==> config.mk <==
export PLATFORM = asap7
export DESIGN_NAME = div_gen
export DESIGN_NICKNAME = d
export VERILOG_FILES = /design/src/rtl/div_gen.sv
export SDC_FILE = /design/constraint.sdc
export NUM_CORES = 1
export LEC_CHECK = 0
export ABC_AREA = 1
export BUFFER_PORTS_ARGS = -buffer_cell BUFx2_ASAP7_75t_R
export CORE_ASPECT_RATIO = 2
export CORE_MARGIN = 1
export CORE_UTILIZATION = 50
export CORNER = TC
export DETAILED_ROUTE_END_ITERATION = 8
export GPL_TIMING_DRIVEN = 0
export PLACE_DENSITY = 0.77
export SLEW_MARGIN = 10
export SYNTH_ARGS = -nofsm -noshare
export SYNTH_HDL_FRONTEND = slang
export SYNTH_SLANG_ARGS = --single-unit
==> constraint.sdc <==
# times in ps, capacitances in fF
create_clock -name clk -period 480 [get_ports clk]
set_input_delay 144 -clock clk [delete_from_list [all_inputs] [get_ports clk]]
set_output_delay 144 -clock clk [all_outputs]
set_load 0.5 [all_outputs]
==> src/rtl/div_gen.sv <==
// Multi-channel programmable integer clock divider. Each channel runs its own
// phase counter; divisor and mode reload only at period boundaries or on sync.
`timescale 1ns/1ps
module div_gen #(
  parameter int WIDTH = 8,
  parameter int CH    = 2
) (
  input  logic                  clk,
  input  logic                  reset,
  input  logic [CH-1:0]         en,
  input  logic [CH*WIDTH-1:0]   div_i,
  input  logic [CH-1:0]         mode,
  input  logic                  sync,
  output logic [CH-1:0]         clk_o,
  output logic [CH-1:0]         tick,
  output logic [CH-1:0]         err
);

  localparam logic [WIDTH-1:0] ONE = WIDTH'(1);
  localparam logic [WIDTH-1:0] TWO = WIDTH'(2);

  typedef enum logic {
    S_IDLE = 1'b0,
    S_RUN  = 1'b1
  } state_t;

  // Per-channel FSM state is kept in state_q so checkers can observe it directly.
  state_t [CH-1:0]            state_q, state_d;
  logic   [CH-1:0][WIDTH-1:0] cnt_q, cnt_d;
  logic   [CH-1:0][WIDTH-1:0] dact_q, dact_d;
  logic   [CH-1:0][WIDTH-1:0] div_c;
  logic   [CH-1:0][WIDTH-1:0] hi;
  logic   [CH-1:0]            mact_q, mact_d;
  logic   [CH-1:0]            legal;
  logic   [CH-1:0]            boundary;
  logic   [CH-1:0]            clk_d, tick_d, err_d;

  for (genvar g = 0; g < CH; g++) begin : g_slice
    assign div_c[g] = div_i[g*WIDTH +: WIDTH];
    assign legal[g] = (div_c[g] >= TWO);
  end

  always_comb begin
    state_d  = state_q;
    cnt_d    = cnt_q;
    dact_d   = dact_q;
    mact_d   = mact_q;
    err_d    = err;
    clk_d    = '0;
    tick_d   = '0;
    hi       = '0;
    boundary = '0;
    for (int c = 0; c < CH; c++) begin
      if (!en[c]) begin
        state_d[c] = S_IDLE;
        cnt_d[c]   = '0;
        err_d[c]   = 1'b0;
      end else begin
        case (state_q[c])
          S_IDLE: begin
            if (legal[c]) begin
              state_d[c] = S_RUN;
              dact_d[c]  = div_c[c];
              mact_d[c]  = mode[c];
              cnt_d[c]   = '0;
            end else begin
              err_d[c] = 1'b1;
            end
          end
          S_RUN: begin
            // dact_q is always >= 2 while running, so dact_q-1 cannot wrap.
            boundary[c] = sync || (cnt_q[c] == dact_q[c] - ONE);
            if (boundary[c]) begin
              cnt_d[c] = '0;
              if (legal[c]) begin
                dact_d[c] = div_c[c];
                mact_d[c] = mode[c];
              end else begin
                err_d[c] = 1'b1;
              end
            end else begin
              cnt_d[c] = cnt_q[c] + ONE;
            end
          end
          default: state_d[c] = S_IDLE;
        endcase
        if (state_d[c] == S_RUN) begin
          // Square output is high for ceil(n/2) cycles of each period.
          hi[c]     = dact_d[c] - (dact_d[c] >> 1);
          tick_d[c] = (cnt_d[c] == '0);
          clk_d[c]  = mact_d[c] ? (cnt_d[c] == '0) : (cnt_d[c] < hi[c]);
        end
      end
    end
  end

  always_ff @(posedge clk) begin
    if (!reset) begin
      for (int c = 0; c < CH; c++) begin
        state_q[c] <= S_IDLE;
      end
      cnt_q  <= '0;
      dact_q <= '0;
      mact_q <= '0;
      clk_o  <= '0;
      tick   <= '0;
      err    <= '0;
    end else begin
      state_q <= state_d;
      cnt_q   <= cnt_d;
      dact_q  <= dact_d;
      mact_q  <= mact_d;
      clk_o   <= clk_d;
      tick    <= tick_d;
      err     <= err_d;
    end
  end

endmodule

==> qor.tcl, run 1 <==
set qor(ys_ff_latch) 42
set qor(whs_path_depth) 2
set qor(sw_frac_of_total_pct) 39.0
set qor(timing_worst_setup_path_type) {reg2reg}
set qor(n_fill_cell) 679
set qor(worst_r2r_startpoint) {dact_q[9]}
set qor(count_of_routing_violations_after_the_opening_detailed_route_iteration) 62
set qor(synth_comb_area_leader) {simple AND/OR/NAND/NOR gates}
set qor(synthDominantAreaCellType) {DFFHQNx1_ASAP7_75t_R}
set qor(drt_wl_total_um) 1530
set qor(grt-ovfl-total) 0
set qor(reg2reg_depth) 21
set qor(die-area_um2) 185
set qor(crit_fanout) 6
set qor(synth_cell_types) 32
set qor(route.detailed.drc) 0
set qor(grt_max_degree) 13
set qor(pwr-share-comb_pct) 48.5
set qor(clk_latency_ps) 58
set qor(fin_area_um2) 79.7
set qor(final_stage_net_count) 712
set qor(die_x_um) 10.1
set qor(grt.total_usage_pct) 10.1
set qor(seqCellArea_um2) 12.3
set qor(setup_viol) 2
set qor(min-delay-path-class) {reg2reg}
set qor(irDropWorstVdd_uv) 1420
set qor(final-hold-violation-count) 0
set qor(layout-drive-gt1-share_pct) 36.3
set qor(switchingPower_mw) 0.129
set qor(power.leakage_nw) 67.9
set qor(synth-adder-area-share_pct) 0
set qor(most_used_flip_flop_cell_after_synthesis) {DFFHQNx1_ASAP7_75t_R}
set qor(synth-seq-area-share_pct) 18.6
set qor(clk_path_buf_depth) 2
set qor(first_pass_grt_wire_length_um) 2340
set qor(clockPowerShare_pct) 17.8
set qor(arrival_ps) 573
set qor(timing.final.ws_setup_ps) -46.3
set qor(clk_pin_slew_worst_paths_ps) 26
set qor(multi_input_comb_area_um2) 49.5
set qor(power.sequential.fraction_pct) 33.7
set qor(netlist.area_leader.share_pct) 18.6
set qor(async_reset_ff_share_pct) 0
set qor(power.density_cell_area_mw_per_mm2) 4140
set qor(route.vias.total) 5126
set qor(hp-start) {mact_q[0]}
set qor(syn_nets) 617
set qor(gpl.final_weighted_congestion) 0.591
set qor(diodes) 0
set qor(synthCells) 594
set qor(initial_cell_density_of_the_core_pct) 51.5
set qor(synth_warnings) 1
set qor(htree_num_levels) 2
set qor(achievable-frequency_ghz) 1.90
set qor(period_minus_slack_ps) 526
set qor(place_hpwl_um) 1190
set qor(r2r_end) {clk_o[1]}
set qor(route.antenna.remaining_nets) 0
set qor(post_synth_xor_area_fraction_pct) 9.75
set qor(layout-area-overhead-vs-synth_pct) 20.9
set qor(final_min_period_over_clock_period_pct) 110
set qor(floorplan.rows) 59
set qor(synth.avg_cell_area_um2) 0.111
set qor(tritoncts) {done}
set qor(synth_compound_gate_area_share_pct) 30.0
set qor(tritoncts_num_sinks) 42
set qor(tritoncts.num_buffers) 5
set qor(cts_hold_buf) 0
set qor(cell_internal_pwr_mw) 0.201
set qor(grt_pass1_vias) 5076
set qor(vias_per_cell) 6.35
set qor(wl_per_cell_um) 1.90
set qor(post_synth_main_area_contributors) {DFFHQNx1_ASAP7_75t_R, NAND2x1_ASAP7_75t_R, AOI21x1_ASAP7_75t_R, OAI21x1_ASAP7_75t_R, NOR2x1_ASAP7_75t_R}
set qor(place_area_um2) 71.5
set qor(critPathLaunchType) {flop}
set qor(std_cell_core_area_um2) 128
set qor(cts_root_buffer) {BUFx4_ASAP7_75t_R}
set qor(maxSlewHeadroom_pct) 73.4
set qor(io_buffers) 27
set qor(critical_path.endpoint_type) {flop}
set qor(syn_area_um2) 66.0
set qor(grt_setup_unrepaired) {true}
set qor(detailedRoute.firstPassIterationCount) 4
set qor(report.final.slew_viol_count) 0
set qor(layout.core_utilization_pct) 62.2
set qor(io_pins) 29
set qor(crit_required_ps) 527
set qor(worst_slew_pin_slew_ps) 85.1
set qor(min_delay_worst_endpoint) {mact_q[0]}
set qor(violated_checks) {negative setup slack}
set qor(post_synthesis_simple_gate_area_fraction_pct) 33.4
set qor(r2r_setup_slack_ps) -46
set qor(max_cap_viol_count) 0
set qor(run_status) {finished with violations}
set qor(worst_clock_skew_ps) 4.29
set qor(fp.dieH_um) 18.2
==> synth_stat cells, types with 5 or more instances <==
cell type	n
XOR2x2_ASAP7_75t_R	34
BUFx2_ASAP7_75t_R	7
NAND2x2_ASAP7_75t_R	8
INVx1_ASAP7_75t_R	92
AND2x2_ASAP7_75t_R	32
OA21x2_ASAP7_75t_R	36
NAND2x1_ASAP7_75t_R	76
NOR2x1_ASAP7_75t_R	69
AOI22x1_ASAP7_75t_R	5
BUFx3_ASAP7_75t_R	5
AOI21x1_ASAP7_75t_R	57
AND3x1_ASAP7_75t_R	8
OAI21x1_ASAP7_75t_R	54
AO21x1_ASAP7_75t_R	15
AO32x1_ASAP7_75t_R	7
NOR3x1_ASAP7_75t_R	7
NAND3x1_ASAP7_75t_R	12
DFFHQNx1_ASAP7_75t_R	42
XNOR2x2_ASAP7_75t_R	5
==> worst max-delay path by stage <==
stage	start	endpoint	slack, ps	depth (start not counted)
after floorplan	dact_q[8]	clk_o[1]	-35	19
after global routing	dact_q[9]	clk_o[1]	-60	21
final	dact_q[9]	clk_o[1]	-46	21
after global placement	sync	clk_o[1]	-75	18
after CTS	dact_q[9]	clk_o[1]	-34	23
after detailed placement	dact_q[8]	clk_o[1]	-85	20
==> cell families after synthesis <==
family | Yosys count
and+or+nand+nor | 226
xor gates and xnor gates | 40
DFF | 42
buffers and inverters | 110
AOI/OAI and AO/OA | 176
==> repair_timing <==
item / CTS / global route
cloned: 0 / 1
setup endpoints to repair: 2 / 2
setup buffers: 37 / 23
pin swaps: 22 / 39
resized for setup: 14 / 17
==> layer usage <==
| metal | wire length, µm | global-route usage (%) |
|---|---|---|
| M2 | 394 | 14.4 |
| M3 | 1010 | 27.2 |
| M4 | 51 | 1.03 |
| M5 | 73 | 4.45 |
| M6 | 0 | 0 |
| M7 | 0 | 0 |
==> flip-flops by register name (all words and copies together), names as in the netlist <==
name	flops
tick	2
state_q	2
mact_q	2
err	2
clk_o	2
cnt_q	16
dact_q	16
==> critical path, stage by stage (launching register included) <==
cell                  delay, ps
DFFHQNx1_ASAP7_75t_R         56
BUFx6f_ASAP7_75t_R           24
NAND2x2_ASAP7_75t_R          25
NOR3x2_ASAP7_75t_R           28
AOI21x1_ASAP7_75t_R          25
NAND2x1_ASAP7_75t_R          16
INVx1_ASAP7_75t_R            14
NOR2x1_ASAP7_75t_R           17
NAND2x1_ASAP7_75t_R          20
OAI21x1_ASAP7_75t_R          34
BUFx6f_ASAP7_75t_R           37
NAND2x2_ASAP7_75t_R          12
OAI21x1_ASAP7_75t_R          20
XOR2x2_ASAP7_75t_R           48
INVx2_ASAP7_75t_R            11
NAND2x1_ASAP7_75t_R          15
OAI21x1_ASAP7_75t_R          15
XOR2x2_ASAP7_75t_R           37
AOI21x1_ASAP7_75t_R          10
NAND2x1_ASAP7_75t_R          17
OAI21x1_ASAP7_75t_R          16
NAND2x2_ASAP7_75t_R          12
==> final cells by class <==
cell class,count,share of cell area [%]
sequential,42,15.4
inverter,97,5.54
timing repair buffer,88,9.97
tap,118,4.32
buffer,13,1.85
clock inverter,1,0.0914
clock buffer,6,0.786
multi-input combinational,442,62.1
==> power groups by stage <==
stage,Combinational (mW),Clock (mW),Sequential [mW]
4_1_cts,0.147,0.0583,0.111
5_1_grt,0.166,0.0616,0.112
6_report,0.160,0.0588,0.111
3_3_place_gp,0.129,0,0.115
2_1_floorplan,0.115,0,0.115
3_5_place_dp,0.131,0,0.116
==> cell usage in the layout, fill, tap and decap left out, types with 7 or more instances in the layout <==
cell type	netlist	routed
INVx1_ASAP7_75t_R	92	89
NAND2x1_ASAP7_75t_R	76	67
NOR2x1_ASAP7_75t_R	69	65
AOI21x1_ASAP7_75t_R	57	57
OAI21x1_ASAP7_75t_R	54	54
BUFx3_ASAP7_75t_R	5	51
DFFHQNx1_ASAP7_75t_R	42	41
OA21x2_ASAP7_75t_R	36	36
XOR2x2_ASAP7_75t_R	34	34
BUFx2_ASAP7_75t_R	7	32
AND2x2_ASAP7_75t_R	32	30
BUFx6f_ASAP7_75t_R	1	18
NAND2x2_ASAP7_75t_R	8	17
AO21x1_ASAP7_75t_R	15	15
NAND3x1_ASAP7_75t_R	12	10
INVx2_ASAP7_75t_R	4	7
NOR3x1_ASAP7_75t_R	7	7
AO32x1_ASAP7_75t_R	7	7
AND3x1_ASAP7_75t_R	8	7
==> per-stage QoR <==
stage               setup slack [ps]  hold WS [ps]  TNS [ps]  std cells  total power, mW
global route                   -60.1          69.6     -74.2        807            0.339
finish                         -46.3          67.5     -48.5        807            0.330
global placement               -75.0          66.4      -120        739            0.244
floorplan                      -34.9          64.3     -34.9        594            0.230
CTS                            -34.4          67.1     -34.4        783            0.316
detailed placement             -84.7          67.6      -136        739            0.247
Note: power is estimated with default switching activity, not from simulation.
==> inputs of run 2 (changes only) <==
--- a/config.mk
+++ b/config.mk
@@ -5,15 +5,15 @@
 export SDC_FILE = /design/constraint.sdc
 export NUM_CORES = 1
 export LEC_CHECK = 0
-export ABC_AREA = 1
 export BUFFER_PORTS_ARGS = -buffer_cell BUFx2_ASAP7_75t_R
+export CAP_MARGIN = 20
 export CORE_ASPECT_RATIO = 2
 export CORE_MARGIN = 1
 export CORE_UTILIZATION = 50
 export CORNER = TC
 export DETAILED_ROUTE_END_ITERATION = 8
 export GPL_TIMING_DRIVEN = 0
-export PLACE_DENSITY = 0.77
+export PLACE_DENSITY = 0.73
 export SLEW_MARGIN = 10
 export SYNTH_ARGS = -nofsm -noshare
 export SYNTH_HDL_FRONTEND = slang
==> run 2 against run 1 <==
  * The flow still finishes with violations (negative setup slack)
  * Flip-flop and latch count unchanged
  * Largest cell class unchanged
  * Global-route usage hardly changed
  * Sequential share of layout area grew 4.1 points
  * First-iteration DRC count grew 23%
  * Largest power group is now registers
  * Maximum frequency increased by 8.4%
  * Design area fell by 21%
  * Final cell count decreased by 26%
  * Synthesized cell count decreased by 28%
  * Die area fell by 17%
  * Via count decreased by 16%
==> qor.tcl, run 2 <==
set qor(r2r_setup_slack_ps) -5 ;# +41 ps
set qor(critical_path.endpoint_type) {flop}
set qor(layout-area-overhead-vs-synth_pct) 19.1
set qor(slowest_stage) {DFFHQNx1_ASAP7_75t_R}
set qor(synthCells) 427 ;# -28%
set qor(async_reset_ff_share_pct) 0 ;# unchanged
set qor(synthDominantAreaCellType) {DFFHQNx1_ASAP7_75t_R}
set qor(grt_pass1_vias) 4117 ;# -19%
set qor(pre_cts_ws_ps) -91.4 ;# -6.76 ps
set qor(std_cell_core_area_um2) 104 ;# -19%
set qor(leading_cell_type_in_the_layout_fill_and_taps_excluded) {INVx1_ASAP7_75t_R}
set qor(irDropWorstVdd_uv) 2330 ;# +64%
set qor(grt.total_usage_pct) 10.0 ;# -0.023 points
set qor(timing.final.ws_setup_ps) -5.33 ;# +41.0 ps
set qor(synth-seq-area-share_pct) 23.2 ;# +4.6 points
set qor(synth.most_common_cell) {DFFHQNx1_ASAP7_75t_R}
set qor(most_used_flip_flop_cell_after_synthesis) {DFFHQNx1_ASAP7_75t_R}
set qor(final_min_period_over_clock_period_pct) 101 ;# -8.5 points
set qor(most_used_standard_cells_in_the_synthesized_netlist) {DFFHQNx1_ASAP7_75t_R, INVx1_ASAP7_75t_R, NAND2x1_ASAP7_75t_R, NOR2x1_ASAP7_75t_R, OA21x2_ASAP7_75t_R}
set qor(reg2reg_depth) 13 ;# -38%
set qor(post_synth_main_area_contributors) {DFFHQNx1_ASAP7_75t_R, NAND2x1_ASAP7_75t_R, OA211x2_ASAP7_75t_R, OA21x2_ASAP7_75t_R, XOR2x2_ASAP7_75t_R}
set qor(synth_cell_types) 42 ;# +31%
set qor(worst_setup_path_startpoint) {dact_q[8]}
set qor(gpl.final_weighted_congestion) 0.590 ;# -0.27%
set qor(diodes) 0 ;# unchanged
set qor(detailedRoute.firstPassIterationCount) 4 ;# unchanged
set qor(tritoncts_num_sinks) 42 ;# unchanged
set qor(critical-path-top-delay-family) {compound AO/OA/AOI/OAI gates}
set qor(route.antenna.remaining_nets) 0 ;# unchanged
set qor(critical_path_depth) 13 ;# -38%
set qor(cts_root_buffer) {BUFx4_ASAP7_75t_R}
set qor(r2r_end) {clk_o[1]}
set qor(ys_ff_latch) 42 ;# unchanged
set qor(maxSlewHeadroom_pct) 67.3 ;# -6.1 points
set qor(timing_worst_setup_path_type) {reg2reg}
set qor(period_minus_slack_ps) 485 ;# -41.0 ps
set qor(route.detailed.drc) 0 ;# unchanged
set qor(power.density_cell_area_mw_per_mm2) 4590 ;# +11%
set qor(setup_viol) 2 ;# unchanged
set qor(arrival_ps) 541 ;# -32 ps
set qor(clk_latency_ps) 58 ;# about the same
set qor(critical_path.endpoint) {clk_o[1]}
set qor(first_pass_grt_wire_length_um) 1960 ;# -16%
set qor(run_status) {finished with violations}
set qor(syn_area_um2) 52.9 ;# -20%
set qor(grt-ovfl-total) 0 ;# unchanged
set qor(io_pins) 29 ;# unchanged
set qor(clk_pin_slew_worst_paths_ps) 27 ;# about the same
set qor(worst_clock_skew_ps) 3.82 ;# -0.478 ps
set qor(max_cap_viol_count) 0 ;# unchanged
set qor(synth.avg_cell_area_um2) 0.124 ;# +12%
set qor(violated_checks) {negative setup slack}
set qor(layout-drive-gt1-share_pct) 46.5 ;# +10 points
set qor(floorplan.rows) 53 ;# -10%
set qor(fp.dieH_um) 16.5 ;# -9.3%
set qor(place_hpwl_um) 976 ;# -18%
set qor(final-hold-violation-count) 0 ;# unchanged
set qor(grt_setup_unrepaired) {true}
set qor(min-delay-path-class) {reg2reg}
set qor(grt_max_degree) 14 ;# +1
set qor(route.vias.total) 4299 ;# -16%
set qor(die-area_um2) 153 ;# -17%
set qor(hp-start) {err[0]}
set qor(clk_path_buf_depth) 2 ;# unchanged
set qor(report.final.slew_viol_count) 0 ;# unchanged
set qor(crit_fanout) 10 ;# +4
set qor(timing.setup.tns_ps) -6.37 ;# +42.1 ps
set qor(initial_cell_density_of_the_core_pct) 51.1 ;# -0.38 points
set qor(netlist.area_leader.share_pct) 23.2 ;# +4.6 points
set qor(crit_required_ps) 535 ;# +9 ps
set qor(worstPathCellList) {BUFx6f > AND4x2 > XNOR2x2 > OA211x2 > AO31x2 > BUFx3 > OA21x2 > AO21x1 > XOR2x2 > XNOR2x2 > AO21x1 > OA21x2 > AO221x2}
set qor(layout.core_utilization_pct) 60.9 ;# -1.4 points
set qor(number_of_buffer_and_inverter_instances_along_the_worst_setup_path) 2 ;# -2
set qor(report.power.total_mw) 0.289 ;# -12%
set qor(timing.hold.ws_ps) 53.6 ;# -13.8 ps
set qor(drt_wl_total_um) 1270 ;# -17%
set qor(power.leakage_nw) 54.2 ;# -20%
set qor(achievable-frequency_ghz) 2.06 ;# +8.4%
set qor(critPathLaunchType) {flop}
set qor(final_stage_net_count) 517 ;# -27%
set qor(wl_per_cell_um) 2.12 ;# +11%
set qor(count_of_routing_violations_after_the_opening_detailed_route_iteration) 76 ;# +23%
set qor(htree_num_levels) 2 ;# unchanged
set qor(critPathMaxStageDelay_ps) 57 ;# about the same
set qor(worst_r2r_startpoint) {dact_q[8]}
set qor(vias_per_cell) 7.15 ;# +13%
set qor(syn_nets) 450 ;# -27%
set qor(tritoncts.num_buffers) 5 ;# unchanged
set qor(synth_warnings) 1 ;# unchanged
set qor(top_regs) {cnt_q: 16 flops, dact_q: 16 flops}
set qor(worst_slew_pin_slew_ps) 105 ;# +19.4 ps
set qor(io_buffers) 27 ;# unchanged
set qor(die_x_um) 9.27 ;# -8.4%
set qor(tritoncts) {done}
set qor(mostFrequentLayoutCells) {INVx1_ASAP7_75t_R, DFFHQNx1_ASAP7_75t_R, BUFx2_ASAP7_75t_R, NAND2x1_ASAP7_75t_R, BUFx3_ASAP7_75t_R}
-- run 2: cell count changes after synthesis, sizes merged, moves of 21 or more --
cell   before  now
INV        97   40
AOI21      57   13
OA211       0   25
NOR2       70   29
AND2       32   11
OAI21      54    7
NAND2      84   35
-- run 2: worst register-to-register path, delay by kind of cell, from the launching register on --
family,cells,stage delay [ps]
simple gates,1,43
compound gates,7,218
flops,1,57
xor+xnor,3,113
buf+inv,2,51
-- run 2: final cells by class --
| type | instances | area [µm²] |
|---|---|---|
| Fill cell | 583 | 40.5 |
| Multi-Input combinational cell | 325 | 37.6 |
| Sequential cell | 42 | 12.3 |
| Timing Repair Buffer | 60 | 5.03 |
| Tap cell | 106 | 3.09 |
| Buffer | 20 | 2.11 |
| Inverter | 40 | 1.75 |
| Clock buffer | 7 | 1.02 |
| Clock inverter | 1 | 0.0729 |
-- run 2: what timing repair did --
| item | in CTS | in global routing |
|---|---|---|
| resized for setup | 7 | 3 |
| setup buffers | 27 | 6 |
| pin swaps | 15 | 7 |
| hold endpoints to repair | 0 | 0 |
| cloned | 0 | 1 |
| hold buffers | 0 | 0 |
| endpoints found under the setup margin | 2 | 2 |
-- run 2: stage by stage --
step	cells	area, µm²
floorplan	427	53.5
global placement	560	58.6
detailed placement	560	58.6
CTS	594	62.3
global route	601	63.0
finish	601	63.0
-- run 2: routing by layer --
| metal | global-route usage [%] | vias up | wire (µm) |
|---|---|---|---|
| M1 | - | 1686 | - |
| M2 | 15.9 | 2320 | 347 |
| M3 | 25.7 | 249 | 788 |
| M4 | 1.51 | 44 | 74 |
| M5 | 4.34 | 0 | 62 |
| M6 | 0 | 0 | 0 |
| M7 | 0 | - | 0 |
-- run 2: power by group --
group / total [mW] / switching [mW] / leakage (nW) / internal (mW)
Sequential: 0.112 / 0.00420 / 9.55 / 0.108
Clock: 0.0799 / 0.0374 / 1.46 / 0.0425
Combinational: 0.0973 / 0.0479 / 43.2 / 0.0493
Total: 0.289 / 0.0895 / 54.2 / 0.200
-- run 2: worst min path at each step --
stage	endpoint	slack, ps	depth (start not counted)
after floorplan	err[0]	52	1
final	err[0]	54	1
after detailed placement	err[0]	54	1
after global placement	err[0]	54	1
after CTS	err[0]	54	1
after global routing	err[0]	57	1
-- run 2: logic make-up after synthesis --
family	share of synthesized area (%)
xor+xnor	9.10
flops	23.2
simple gates	30.9
buf+inv	6.70
fa+ha+maj	0.248
compound gates	29.9
